**config.mk**
```make
export PLATFORM = ihp-sg13g2
export DESIGN_NAME = rtttl_tone_generator
export DESIGN_NICKNAME = d
export VERILOG_FILES = /design/src/rtl/rtttl_pkg.sv /design/src/rtl/rtttl_note_period.sv /design/src/rtl/rtttl_tone_generator.sv
export SDC_FILE = /design/constraint.sdc
export NUM_CORES = 1
export LEC_CHECK = 0
export BUFFER_PORTS_ARGS = -buffer_cell sg13g2_buf_2
export CAP_MARGIN = 25
export CORE_ASPECT_RATIO = 1.75
export CORE_MARGIN = 24
export CORE_UTILIZATION = 45
export CTS_BUF_LIST = sg13g2_buf_16
export CTS_CLUSTER_DIAMETER = 60
export DETAILED_ROUTE_END_ITERATION = 10
export PLACE_DENSITY = 0.65
export SLEW_MARGIN = 30
export SYNTH_ARGS = -nofsm -noshare
export SYNTH_HDL_FRONTEND = slang
export SYNTH_SLANG_ARGS = --single-unit
```
**constraint.sdc**
```tcl
create_clock -name clk -period 3.6 [get_ports clk]
set_clock_uncertainty 0.1 [all_clocks]
set_input_delay 0.72 -clock clk [delete_from_list [all_inputs] [get_ports clk]]
set_output_delay 0.72 -clock clk [all_outputs]
set_load 0.005 [all_outputs]
```
**src/rtl/rtttl_pkg.sv**
```systemverilog
// Shared RTTTL pitch definitions: note encoding, octave limits and the
// octave-4 half-period table for a 1 MHz clock.
package rtttl_pkg;

  localparam logic [3:0] NOTE_REST = 4'd0;
  localparam logic [3:0] NOTE_C    = 4'd1;
  localparam logic [3:0] NOTE_CS   = 4'd2;
  localparam logic [3:0] NOTE_D    = 4'd3;
  localparam logic [3:0] NOTE_DS   = 4'd4;
  localparam logic [3:0] NOTE_E    = 4'd5;
  localparam logic [3:0] NOTE_F    = 4'd6;
  localparam logic [3:0] NOTE_FS   = 4'd7;
  localparam logic [3:0] NOTE_G    = 4'd8;
  localparam logic [3:0] NOTE_GS   = 4'd9;
  localparam logic [3:0] NOTE_A    = 4'd10;
  localparam logic [3:0] NOTE_AS   = 4'd11;
  localparam logic [3:0] NOTE_B    = 4'd12;

  localparam logic [3:0] OCT_MIN = 4'd4;
  localparam logic [3:0] OCT_MAX = 4'd7;

  localparam int CLK_HZ = 1_000_000;
  localparam int BASE_W = 11;

  // Half-periods in clk cycles for octave 4, C first.
  localparam logic [BASE_W-1:0] BASE_HALF_PERIOD [12] = '{
    11'd1911, 11'd1804, 11'd1703, 11'd1607, 11'd1517, 11'd1432,
    11'd1351, 11'd1276, 11'd1204, 11'd1136, 11'd1073, 11'd1012
  };

  function automatic logic note_is_valid(input logic [3:0] note);
    return (note >= NOTE_C) && (note <= NOTE_B);
  endfunction

  // Invalid notes map to the C entry so the period is never zero.
  function automatic logic [BASE_W-1:0] base_half_period(input logic [3:0] note);
    logic [3:0] idx;
    idx = note_is_valid(note) ? (note - NOTE_C) : 4'd0;
    return BASE_HALF_PERIOD[idx];
  endfunction

endpackage

```
**src/rtl/rtttl_note_period.sv**
```systemverilog
// Combinational pitch lookup: clamps the octave to 4..7 and returns the
// half-period in clk cycles for the given note.
module rtttl_note_period
  import rtttl_pkg::*;
#(
  parameter int CNT_W = 11
) (
  input  logic [3:0]       octave,
  input  logic [3:0]       note,
  output logic [CNT_W-1:0] half_period
);

  logic [3:0]        oct_clamped;
  logic [1:0]        shift;
  logic [BASE_W-1:0] base;
  logic [BASE_W-1:0] scaled;

  always_comb begin
    oct_clamped = octave;
    if (octave < OCT_MIN) begin
      oct_clamped = OCT_MIN;
    end else if (octave > OCT_MAX) begin
      oct_clamped = OCT_MAX;
    end
    shift       = 2'(oct_clamped - OCT_MIN);
    base        = base_half_period(note);
    scaled      = base >> shift;
    half_period = CNT_W'(scaled);
  end

endmodule

```
**src/rtl/rtttl_tone_generator.sv**
```systemverilog
// Square-wave tone generator: latches the sequencer pitch pair, restarts the
// waveform on any change and toggles the output every half-period.
module rtttl_tone_generator
  import rtttl_pkg::*;
#(
  parameter int CNT_W = 11
) (
  input  logic       clk,
  input  logic       rstn,
  input  logic [3:0] octave,
  input  logic [3:0] note,
  output logic       tone,
  output logic       active
);

  logic [3:0]       cur_oct_q, cur_oct_d;
  logic [3:0]       cur_note_q, cur_note_d;
  logic [CNT_W-1:0] cnt_q, cnt_d;
  logic             tone_q, tone_d;
  logic             active_q, active_d;

  logic [CNT_W-1:0] half_period;
  logic             pitch_change;

  rtttl_note_period #(
    .CNT_W (CNT_W)
  ) u_note_period (
    .octave      (cur_oct_q),
    .note        (cur_note_q),
    .half_period (half_period)
  );

  assign pitch_change = {octave, note} != {cur_oct_q, cur_note_q};

  always_comb begin
    cur_oct_d  = cur_oct_q;
    cur_note_d = cur_note_q;
    cnt_d      = cnt_q;
    tone_d     = tone_q;
    active_d   = active_q;
    // A change takes priority over a terminal-count toggle on the same edge.
    if (pitch_change) begin
      cur_oct_d  = octave;
      cur_note_d = note;
      cnt_d      = '0;
      tone_d     = 1'b0;
      active_d   = note_is_valid(note);
    end else if (note_is_valid(cur_note_q)) begin
      if (cnt_q == half_period - CNT_W'(1)) begin
        cnt_d  = '0;
        tone_d = ~tone_q;
      end else begin
        cnt_d = cnt_q + CNT_W'(1);
      end
    end else begin
      cnt_d    = '0;
      tone_d   = 1'b0;
      active_d = 1'b0;
    end
  end

  always_ff @(posedge clk or negedge rstn) begin
    if (!rstn) begin
      cur_oct_q  <= '0;
      cur_note_q <= NOTE_REST;
      cnt_q      <= '0;
      tone_q     <= 1'b0;
      active_q   <= 1'b0;
    end else begin
      cur_oct_q  <= cur_oct_d;
      cur_note_q <= cur_note_d;
      cnt_q      <= cnt_d;
      tone_q     <= tone_d;
      active_q   <= active_d;
    end
  end

  assign tone   = tone_q;
  assign active = active_q;

endmodule
```
## Word-level counts from Yosys, hierarchy flattened

Memory sizes are Yosys's and may differ from the RTL's.
Index checks and enable logic that the tools add are counted.

- Flip-flop bits (word level): 21
- Bits in read-only memories: 176
- Bits of input ports: 10
- Output and inout port bits: 2
- Word-level logic and storage cells: 39
- Memories: 1

- Add/sub/neg operators: 4
- Magnitude comparators: 7
- Equality and inequality tests: 4
- Shift-type cells: 1
- Multiplexer cells: 13
- Bitwise logic cells: 2
- Reductions and logical operators: 2

Memory list:

| name | depth | bits a word | read ports | clocked after memory_dff | write ports | line | source |
|---|---|---|---|---|---|---|---|
| (no name shown) | 16 | 11 | 1 | 0 | 0 | rtttl_pkg.sv:39 | `return BASE_HALF_PERIOD[idx];` |

Operator list:

| cell | number |
|---|---|
| $mux W11 | 5 |
| $add A11 B1 Y11 const B | 1 |
| $eq A11 B11 Y1 | 1 |
| $shr A11 B2 Y11 | 1 |
| $sub A11 B1 Y11 const B | 1 |
| $ge A4 B1 Y1 const B | 2 |
| $le A4 B4 Y1 const B | 2 |
| $ne A8 B8 Y1 | 1 |
| $ge A5 B5 Y1 const B | 1 |
| $mux W1 | 5 |
| $not A4 Y5 | 1 |
| $gt A4 B3 Y1 const B | 1 |
| $lt A4 B3 Y1 const B | 1 |
| $mux W2 | 2 |
| $mux W4 | 1 |
| $sub A4 B1 Y4 const B | 1 |
| $ne A3 B2 Y1 const B | 1 |
| $logic_and A1 B1 Y1 | 2 |
| $ne A2 B2 Y1 const B | 1 |
| $sub A2 B1 Y2 const B | 1 |
| $not A1 Y1 | 1 |

## Logic depth before layout (Yosys ltp)

Gate-level depths: netlist of run 1.

- Word-level depth: 13
- Gate-level depth with buffers: 14
- Mapped depth without buffers: 10

## Modules after synthesis

From an unflattened synthesis of run 1, not the netlist that was laid out.

- Cells, all modules: 321
- Area total of the unflattened synthesis: 4225.5 µm²

Modules (own cells, without submodules):

| module | times used | cells each | area each (µm²) | seq. area each (µm²) |
|---|---|---|---|---|
| rtttl_tone_generator | 1 | 135 | 2297.0 | 1028.8 |
| rtttl_note_period | 1 | 186 | 1928.5 | 0.0 |

## Least setup slack after synthesis of run 1

No wires, ideal clock.

- Kind: register -> register
- Start point: register cur_oct_q[1]
- End point: register cnt_q[4]
- Library setup time: 0.119 ns
- Data arrival time: 1.568 ns
- Data required time: 3.381 ns
- Slack: 1.813 ns
- Stages on the path, launching flop included: 14
- Path buffers: 4
- Period minus slack after synthesis: 1.787 ns
- Cells stage by stage: dfrbpq_1 buf_8 a21o_1 buf_4 buf_4 a22oi_1 nand4_1 xnor2_1 nor4_2 nand4_1 nor4_2 or2_2 buf_8 nor2_2

- Word-level cells in the longest chain between the ends: 10
- Elaborated cells on any way between the ends: 12
- Those cells by class: add/sub: 2; order compare: 2; eq/ne: 2; shift: 1; mux: 5

RTL lines:

| item | line | source |
|---|---|---|
| start: declaration | rtttl_tone_generator.sv:16 | `logic [3:0] cur_oct_q, cur_oct_d;` |
| start signal: assignment | rtttl_tone_generator.sv:70 | `cur_oct_q <= cur_oct_d;` |
| $gt A4 B3 Y1 | rtttl_note_period.sv:22 | `end else if (octave > OCT_MAX) begin` |
| $mux W2 | rtttl_note_period.sv:22 |  |
| $mux W2 | rtttl_note_period.sv:20 | `if (octave < OCT_MIN) begin` |
| $sub A2 B1 Y2 | rtttl_note_period.sv:25 | `shift = 2'(oct_clamped - OCT_MIN);` |
| $shr A11 B2 Y11 | rtttl_note_period.sv:27 | `scaled = base >> shift;` |
| $sub A11 B1 Y11 | rtttl_tone_generator.sv:49 | `if (cnt_q == half_period - CNT_W'(1)) begin` |
| $eq A11 B11 Y1 | rtttl_tone_generator.sv:49 |  |
| $mux W11 | rtttl_tone_generator.sv:49 |  |
| $mux W11 | rtttl_tone_generator.sv:48 | `end else if (note_is_valid(cur_note_q)) begin` |
| $mux W11 (*) | rtttl_tone_generator.sv:42 | `if (pitch_change) begin` |
| net cnt_d[4] | rtttl_tone_generator.sv:18 | `logic [CNT_W-1:0] cnt_q, cnt_d;` |
| end signal: assignment | rtttl_tone_generator.sv:72 | `cnt_q <= cnt_d;` |
| end: declaration | rtttl_tone_generator.sv:18 |  |

Mark *: on every way through the listed nets, which the timed path passes. The rest lies on a longest branch.
A chain may end at the register's enable or synchronous reset.

## Final worst setup path of run 1

- Start point: register cur_note_q[2]
- End point: register cnt_q[6]

- Word-level cells in the longest chain between the ends: 13
- Elaborated cells on any way between the ends: 16
- Those cells by class: add/sub: 2; order compare: 2; eq/ne: 2; shift: 1; mux: 6; bitwise: 1; reduce/logical: 1; memory: 1

RTL lines:

| item | line | source |
|---|---|---|
| start: declaration | rtttl_tone_generator.sv:17 | `logic [3:0] cur_note_q, cur_note_d;` |
| start signal: assignment | rtttl_tone_generator.sv:71 | `cur_note_q <= cur_note_d;` |
| $ge A4 B1 Y1 or $le A4 B4 Y1 (tied branches) | rtttl_pkg.sv:32 | `return (note >= NOTE_C) && (note <= NOTE_B);` |
| $logic_and A1 B1 Y1 | rtttl_pkg.sv:32 |  |
| $mux W4 | rtttl_pkg.sv:38 | `idx = note_is_valid(note) ? (note - NOTE_C) : 4'd0;` |
| $not A4 Y5 (implied by the code) | rtttl_pkg.sv:39 |  |
| $mem_v2 Z16 W11 | n/a |  |
| $mux W11 (implied by the code) (2 in series) | rtttl_pkg.sv:39 |  |
| $shr A11 B2 Y11 | rtttl_note_period.sv:27 |  |
| $sub A11 B1 Y11 | rtttl_tone_generator.sv:49 |  |
| $eq A11 B11 Y1 | rtttl_tone_generator.sv:49 |  |
| $mux W11 | rtttl_tone_generator.sv:49 |  |
| $mux W11 | rtttl_tone_generator.sv:48 |  |
| $mux W11 (*) | rtttl_tone_generator.sv:42 |  |
| net cnt_d[6] | rtttl_tone_generator.sv:18 |  |

Mark *: on every way through the listed nets, which the timed path passes. The rest lies on a longest branch. The select of a mux whose other input is x is not followed.

==> impl_metrics.ini, run 1 <==
[worst_setup_path]
crit_required_ns = 3.51
crit_path_top_delay_cell = dfrbpq_1
path_depth = 14
reg2reg_depth = 14
r2r_setup_slack_ns = 0.96
r2r-start = cur_note_q[2]
critPathMaxStageDelay_ns = 0.28
crit_path_cell_trace = buf_2, buf_1, inv_1, buf_1, nand4_1, nand3_1, a221oi_1, xor2_1, nand4_1, nand3_1, nor4_2, or2_2, buf_1, nor2_2
r2r_end = cnt_q[6]
worstPathArrival_ns = 2.55
cp_common_cell = buf_1
crit_family = buffers and inverters
startpoint_type = register
crit_path_end_kind = register
path_buf_inv = 5
path_class = register to register
critPathMaxFanout = 8

[detailed_routing]
wl_per_cell_um = 25.5
vias_per_cell = 7.04
drc_errors = 0
wl_um = 8810
ant_nets = 0
wl_metal2_um = 4860
wl_metal3_um = 2860
dr.pass1.iters = 4
metal4_wirelength_um = 1080
via_count = 2428
drt-initial-drc-count = 242

[die]
die_x_um = 122
die_area_um2 = 21500
num_rows = 33
pin_count = 12
taps = 0
core_region_area_um2 = 9160
start_util_pct = 46.6
dieHeight_um = 177

[placed_design]
place_ws_ns = 0.977
hpwl_um = 7170
place.gp.congestion = 0.459
port_buffers = 11

[grt]
grt_pass1_wl_um = 14500
grtUsageTotal_pct = 6.03
grt_pass1_vias = 2268
grt-ovfl-total = 0
antenna_found_initial = 0
grt_start_max_net_pins = 9

[synth]
ys.flop_type = dfrbpq_1
yosysWarnings = 1
netlist_area_um2 = 4270
syn_avg_cell_area_um2 = 13.1
synth_nets = 337
yosys.area_share.simple_pct = 29.1
ys_types = 34
syn_inst = 327
synth-xor-area-share_pct = 10.2
synth_comb_area_leader = simple AND/OR/NAND/NOR gates
synth-seq-cells = 21
synthMuxAreaShare_pct = 0.850
synth_compound_area_share_pct = 22.5
ys_seq_area_share_pct = 24.1

[timing]
drv_slew = 0
period_minus_slack_ns = 2.64
finalCritPeriodShare_pct = 73.4
fanout_violations = 0
fin_setup_tns_ns = 0
fmax_mhz = 378
rsz0062_at_grt = no
hold_viol = 0
worst_pin_slew_ns = 0.312
fin_ws_ns = 0.957
relSlewSlack_pct = 87.6
hold_ws_ns = 0.205
finalSetupViolCount = 0

[power_and_ir_drop]
ir_worst_vdd_mv = 2.24
p_switching_uw = 157
power_leakage_uw = 0.313
swShare_pct = 21.6
pwr-share-comb_pct = 17.6
power.density_nw_per_um2 = 166
p_int_uw = 571
clockPowerShare_pct = 38.1
power.share.sequential_pct = 44.2
p_total_uw = 729

[clock_tree]
tritoncts_num_sinks = 21
clockBufferDepth = 2
cts.repair.resized = 0
htree_levels = 2
clock_latency_ns = 0.13
cts_hold_buffers = 0
clockRootBuffer = buf_16
cts_setup_buffers = 0
cts_tree = built
tritoncts.num_buffers = 5
cts.reportedPaths.clkPinSlew_ns = 0.02

[worst_hold_path]
hold_class = register to register
hold_end = active
hold_path_depth = 2
min_from = active

[finish]
antenna_cells = 0
n_fill_cell = 575
nets = 354
drive_gt1_share_pct = 10.7
final_cell_mix = 36 x buf_1, 35 x o21ai_1, 24 x a21oi_1
syn_to_final_growth_pct = 2.68
mostFrequentLayoutCell = buf_1

[flow_run]
maxCapViolations = 0

[outcome]
status = finished clean
-- kinds of logic after synthesis --
| group | Yosys count |
|---|---|
| AOI/OAI and AO/OA | 92 |
| DFF | 21 |
| muxes | 2 |
| xor gates and xnor gates | 30 |
| and+or+nand+nor | 132 |
| buffers and inverters | 50 |
-- synth_stat cells (all sizes together), types with 9 or more instances --
cell / number / area share [%]
o21ai: 35 / 7.4
nand3: 15 / 3.2
dfrbpq: 21 / 24
nand2: 17 / 2.9
a221oi: 12 / 4.1
nor3: 10 / 2.3
a21o: 9 / 2.7
buf: 38 / 12
nor2: 34 / 6.8
xnor2: 21 / 7.1
nor2b: 12 / 2.6
nand4: 14 / 3.6
inv: 12 / 1.6
xor2: 9 / 3.1
a22oi: 10 / 2.5
a21oi: 26 / 5.8
-- stage by stage --
stage	instances	instance area [um2]	utilization, %
2_1_floorplan	327	4270	-
3_3_place_gp	337	4140	45.2
3_5_place_dp	337	4140	45.2
4_1_cts	345	4390	47.9
5_1_grt	345	4390	47.9
6_report	345	4390	47.9
-- power by group through the flow --
stage	clock network, uW	registers [uW]	logic, uW
detailed placement	0	324	127
global route	293	323	142
floorplan	0	322	108
finish	278	322	129
global placement	0	324	126
CTS	281	322	127
-- cell type report --
type	count	area, um2	share of cell area (%)
clock buffer	5	227	5.17
clock inverter	3	16.3	0.372
inverter	12	67.1	1.53
multi-input combinational	256	2680	61.0
sequential	21	1030	23.5
timing repair buffer	48	370	8.44
-- sequential cells by signal (all words and copies together) (netlist names) --
signal / cells
active: 1
tone: 1
cnt_q: 11
cur_note_q: 4
cur_oct_q: 4
-- metal layers --
| metal | GRT usage [%] | up-vias | part of all wire, % |
|---|---|---|---|
| Metal5 | 0 | - | 0.12 |
| Metal4 | 1.23 | 2 | 12 |
| Metal3 | 6.24 | 146 | 32 |
| Metal2 | 18.1 | 1086 | 55 |
| Metal1 | - | 1194 | - |
-- worst max path at each step --
stage | start | to | slack [ns]
floorplan | cur_oct_q[1] | cnt_q[4] | 1.81
global placement | cur_note_q[2] | cnt_q[4] | 1.01
detailed placement | cur_note_q[2] | cnt_q[6] | 0.98
CTS | cur_note_q[2] | cnt_q[4] | 0.97
global route | cur_note_q[2] | cnt_q[6] | 0.74
finish | cur_note_q[2] | cnt_q[6] | 0.96
-- tightest hold or removal path: stages (launching register included) --
cell and delay, ns:
dfrbpq_1 0.17, nand3_1 0.04, nand2b_1 0.05
No activity file was read; power rests on OpenSTA's default activity.
==> inputs of run 2 (changes only) <==
==> constraint.sdc (replaced) <==
create_clock -name clk -period 2.47 [get_ports clk]
set_clock_uncertainty 0.1 [all_clocks]
set_input_delay 0.494 -clock clk [delete_from_list [all_inputs] [get_ports clk]]
set_output_delay 0.494 -clock clk [all_outputs]
set_load 0.005 [all_outputs]
==> run 2 against run 1 <==
Wire length is 5.6% higher. Register-to-register slack got worse by 0.76 ns. Setup slack got worse by 0.76 ns. Clock power grew 47%. Cell area rose by 2.3%. Via count increased by 1.4%. Critical path depth decreased by 2. Non-clock buffer count increased by 10. Hold slack worse by 0.013 ns. Utilization up 1.1 points. Critical path type unchanged. Critical endpoint is now cnt_q[7]. Highest routed layer is now Metal4.
==> impl_metrics.ini, run 2 (same netlist as run 1, synthesis figures left out) <==
[outcome]
status = finished clean

[clock_tree]
cts_setup_buffers = 0
tritoncts.num_buffers = 5
cts.reportedPaths.clkPinSlew_ns = 0.02
cts_tree = built
clock_latency_ns = 0.13
clockRootBuffer = buf_16
tritoncts_num_sinks = 21
htree_levels = 2
clockBufferDepth = 2
cts.repair.resized = 0
cts_hold_buffers = 0

[power_and_ir_drop]
swShare_pct = 21.9
power_leakage_uw = 0.310
p_switching_uw = 235
power.density_nw_per_um2 = 239
pwr-share-comb_pct = 18.1
p_int_uw = 837
clockPowerShare_pct = 38.0
power.share.sequential_pct = 43.9
ir_worst_vdd_mv = 4.85
p_total_uw = 1070

[die]
die_area_um2 = 21500
taps = 0
pin_count = 12
core_region_area_um2 = 9160
num_rows = 33
start_util_pct = 46.6
dieHeight_um = 177
die_x_um = 122

[timing]
fanout_violations = 0
period_minus_slack_ns = 2.27
worst_pin_slew_ns = 0.277
finalSetupViolCount = 0
rsz0062_at_grt = no
relSlewSlack_pct = 88.9
finalCritPeriodShare_pct = 91.8
fin_setup_tns_ns = 0
hold_viol = 0
fmax_mhz = 441
fin_ws_ns = 0.202
drv_slew = 0
hold_ws_ns = 0.192

[worst_hold_path]
hold_class = register to register

[grt]
grtUsageTotal_pct = 6.34
grt_pass1_vias = 2334
grt_start_max_net_pins = 9
grt-ovfl-total = 0
antenna_found_initial = 0
grt_pass1_wl_um = 15000

[finish]
nets = 364
n_fill_cell = 568
largest_register_ffs = 11
antenna_cells = 0
reg_top3 = cnt_q x11, cur_note_q x4, cur_oct_q x4
fin_cells = 355
top_register = cnt_q
syn_to_final_growth_pct = 5.06
drive_gt1_share_pct = 13.8
final_cell_mix = 35 x o21ai_1, 35 x buf_1, 24 x a21oi_1

[detailed_routing]
wl_per_cell_um = 26.2
wl_um = 9300
ant_nets = 0
drt-initial-drc-count = 279
vias_per_cell = 6.93
via_count = 2461
drc_errors = 0
dr.pass1.iters = 4

[placed_design]
port_buffers = 11
hpwl_um = 7620
place_ws_ns = 0.205
place.gp.congestion = 0.461
place_inst = 347

[worst_setup_path]
crit_required_ns = 2.39
startpoint_type = register
r2r_setup_slack_ns = 0.20
worstPathArrival_ns = 2.19
crit_path_end_kind = register
critPathMaxFanout = 8
path_class = register to register

[flow_run]
maxCapViolations = 0
==> run 2: changes by cell type in the layout (fill, tap and decap cells not counted) <==
cell / change
buf_1: -1
nand2_1: -1
buf_4: +1
buf_2: +10
nand2_2: +1
==> run 2: worst max-delay path, cell delays in order (launching register included) <==
cell	delay (ns)
dfrbpq_1	0.26
buf_1	0.22
o21ai_1	0.18
and3_1	0.14
o21ai_1	0.09
nand4_1	0.17
xnor2_1	0.14
nor4_2	0.15
nand4_1	0.16
nor4_2	0.19
or2_2	0.15
buf_4	0.14
nor2_2	0.05
==> run 2: layout make-up <==
| class | instances | area, um2 | area share, % |
|---|---|---|---|
| multi-input cells | 256 | 2680 | 59.7 |
| flip-flops and latches | 21 | 1030 | 22.9 |
| repair buffers | 58 | 468 | 10.4 |
| clock buffers | 5 | 227 | 5.05 |
| inverters | 12 | 67.1 | 1.50 |
| clock inverters | 3 | 16.3 | 0.364 |
==> run 2: final timing paths <==
| path | startpoint | end | depth (start not counted) |
|---|---|---|---|
| setup reg to reg | cur_oct_q[2] | cnt_q[7] | 12 |
| hold reg to reg | active | active | 2 |
| setup / recovery | cur_oct_q[2] | cnt_q[7] | 12 |
| max in group asynchronous | rstn | cur_oct_q[3] | 3 |
| min in group asynchronous | rstn | cnt_q[0] | 1 |
| hold / removal | active | active | 2 |
==> run 2: power groups by stage <==
stage | registers, uW | clock network (uW) | logic, uW
final | 471 | 408 | 194
after CTS | 471 | 414 | 191
after global routing | 472 | 430 | 215
after detailed placement | 474 | 0 | 190
after floorplan | 469 | 0 | 157
after global placement | 473 | 0 | 190
==> run 2: layer usage <==
metal / global-route usage, % / routed length, um
Metal4: 1.47 / 1410
Metal2: 18.5 / 4970
Metal5: 0 / 0
Metal3: 6.77 / 2930
==> run 2: stage by stage <==
step	instance area (um2)	util (%)
global route	4490	49.0
floorplan	4270	-
finish	4490	49.0
CTS	4470	48.8
detailed placement	4230	46.2
global placement	4230	46.2
==> inputs of run 3 (changes only) <==
--- a/config.mk
+++ b/config.mk
@@ -8,12 +8,11 @@
 export BUFFER_PORTS_ARGS = -buffer_cell sg13g2_buf_2
 export CAP_MARGIN = 25
 export CORE_ASPECT_RATIO = 1.75
-export CORE_MARGIN = 24
 export CORE_UTILIZATION = 45
 export CTS_BUF_LIST = sg13g2_buf_16
 export CTS_CLUSTER_DIAMETER = 60
 export DETAILED_ROUTE_END_ITERATION = 10
-export PLACE_DENSITY = 0.65
+export PLACE_DENSITY = 0.69
 export SLEW_MARGIN = 30
 export SYNTH_ARGS = -nofsm -noshare
 export SYNTH_HDL_FRONTEND = slang
==> run 3 against run 2 <==
Maximum frequency shrank 0.90%. Non-clock buffer count grew 1. Utilization up 0.24 points. Cell area fell by 0.16%. Sequential share of layout area is essentially flat. Largest cell class unchanged. Largest power group unchanged.
==> impl_metrics.ini, run 3 (same netlist as run 1, synthesis figures left out) <==
[die]
die_area_um2 = 17800
die_x_um = 109
start_util_pct = 46.9
dieHeight_um = 164
core_region_area_um2 = 9100
num_rows = 33
pin_count = 12
taps = 0

[finish]
syn_to_final_growth_pct = 4.89
n_fill_cell = 546
final_cell_mix = 39 x buf_1, 35 x o21ai_1, 24 x a21oi_1
fin_util_pct = 49.2
drive_gt1_share_pct = 12.6
mostFrequentLayoutCell = buf_1
largest_register_ffs = 11
antenna_cells = 0
reg_top3 = cnt_q x11, cur_note_q x4, cur_oct_q x4
fin_area_um2 = 4480
fin_cells = 356
nets = 365
top_register = cnt_q

[timing]
period_minus_slack_ns = 2.29
rsz0062_at_grt = no
finalCritPeriodShare_pct = 92.7
relSlewSlack_pct = 88.0
fin_setup_tns_ns = 0
drv_slew = 0
fanout_violations = 0
hold_ws_ns = 0.204
hold_viol = 0
fmax_mhz = 437
worst_pin_slew_ns = 0.300
finalSetupViolCount = 0

[worst_setup_path]
reg2reg_depth = 12
path_buf_inv = 2
path_depth = 12
crit_path_cell_trace = buf_1, a21oi_2, nand2_1, or3_1, a21o_1, a221oi_1, nand3b_1, nand4_1, nor4_2, or2_2, buf_2, nor2_2
startpoint = cur_oct_q[3]
path_class = register to register
critPathMaxFanout = 8
r2r_end = cnt_q[3]
startpoint_type = register
critPathMaxStageDelay_ns = 0.22
crit_family = simple AND/OR/NAND/NOR gates
crit_path_top_delay_cell = dfrbpq_1
crit_end = cnt_q[3]
worstPathArrival_ns = 2.20
crit_path_end_kind = register
r2r_setup_slack_ns = 0.18
r2r-start = cur_oct_q[3]
crit_required_ns = 2.38

[detailed_routing]
ant_nets = 0
wl_per_cell_um = 25.8
wl_um = 9190
drt-initial-drc-count = 387
vias_per_cell = 7.17
dr.pass1.iters = 4
via_count = 2554
drc_errors = 0

[placed_design]
place_area_um2 = 4230
place.gp.congestion = 0.462
port_buffers = 11
hpwl_um = 7460
place_inst = 348

[clock_tree]
clockBufferDepth = 2
cts_hold_buffers = 0
htree_levels = 2
clock_latency_ns = 0.13
cts.reportedPaths.clkPinSlew_ns = 0.02
clockRootBuffer = buf_16
tritoncts_num_sinks = 21
cts_setup_buffers = 0
cts_tree = built
tritoncts.num_buffers = 5

[grt]
grt-ovfl-total = 0
grtUsageTotal_pct = 7.54
grt_pass1_wl_um = 15000
grt_start_max_net_pins = 9
grt_pass1_vias = 2311
gr-usage-metal3_pct = 7.52
antenna_found_initial = 0
gr-usage-metal2_pct = 24.5
grtUsagemetal4_pct = 0.941
busiest_layer = Metal2

[outcome]
status = finished clean

[power_and_ir_drop]
power_leakage_uw = 0.310
ir_worst_vdd_mv = 6.65
power.density_nw_per_um2 = 239

[flow_run]
maxCapViolations = 0

[worst_hold_path]
hold_class = register to register
-- run 3: changes by cell type in the layout (fill, tap and decap cells not counted), sizes merged --
| cell | change |
|---|---|
| buf | +1 |
-- run 3: what timing repair did --
action	CTS	global route
gates resized for setup	0	1
endpoints found under the hold margin	0	0
endpoints found under the setup margin	0	7
-- run 3: how the worst min path moves through the flow --
stage / start / to / slack (ns) / cells after the start
finish: active / active / 0.20 / 2
global placement: active / active / 0.19 / 2
global route: active / active / 0.23 / 2
floorplan: active / active / 0.18 / 2
detailed placement: active / active / 0.20 / 2
CTS: active / active / 0.20 / 2
-- run 3: worst min-delay path, stage by stage (launching register included) --
cell and delay [ns]:
dfrbpq_1 0.17, nand3_1 0.04, nand2b_1 0.05
-- run 3: per-layer routing --
metal   share of wire [%]  up-vias  wire [um]
Metal5              0.044        -          4
Metal2                 54     1132       4960
Metal1                  -     1214          -
Metal4                 14        2       1330
Metal3                 31      206       2890
-- run 3: through the flow --
| stage | total power [uW] | worst slack (ns) |
|---|---|---|
| floorplan | 626 | 0.683 |
| global placement | 663 | 0.206 |
| detailed placement | 664 | 0.208 |
| CTS | 1070 | 0.179 |
| global route | 1110 | 0.00405 |
| finish | 1070 | 0.181 |
-- run 3: layout make-up --
cell class                 instances  area [um2]  share of cell area [%]
clock buffer                       5         227                    5.06
sequential                        21        1030                    23.0
multi-input combinational        256        2680                    59.7
timing repair buffer              59         464                    10.4
inverter                          12        67.1                    1.50
clock inverter                     3        16.3                   0.365
-- run 3: power by group --
group          total [uW]  internal, uW  switching [uW]
clock network         405           298             107
logic                 194          75.7             118
registers             472           463            8.68
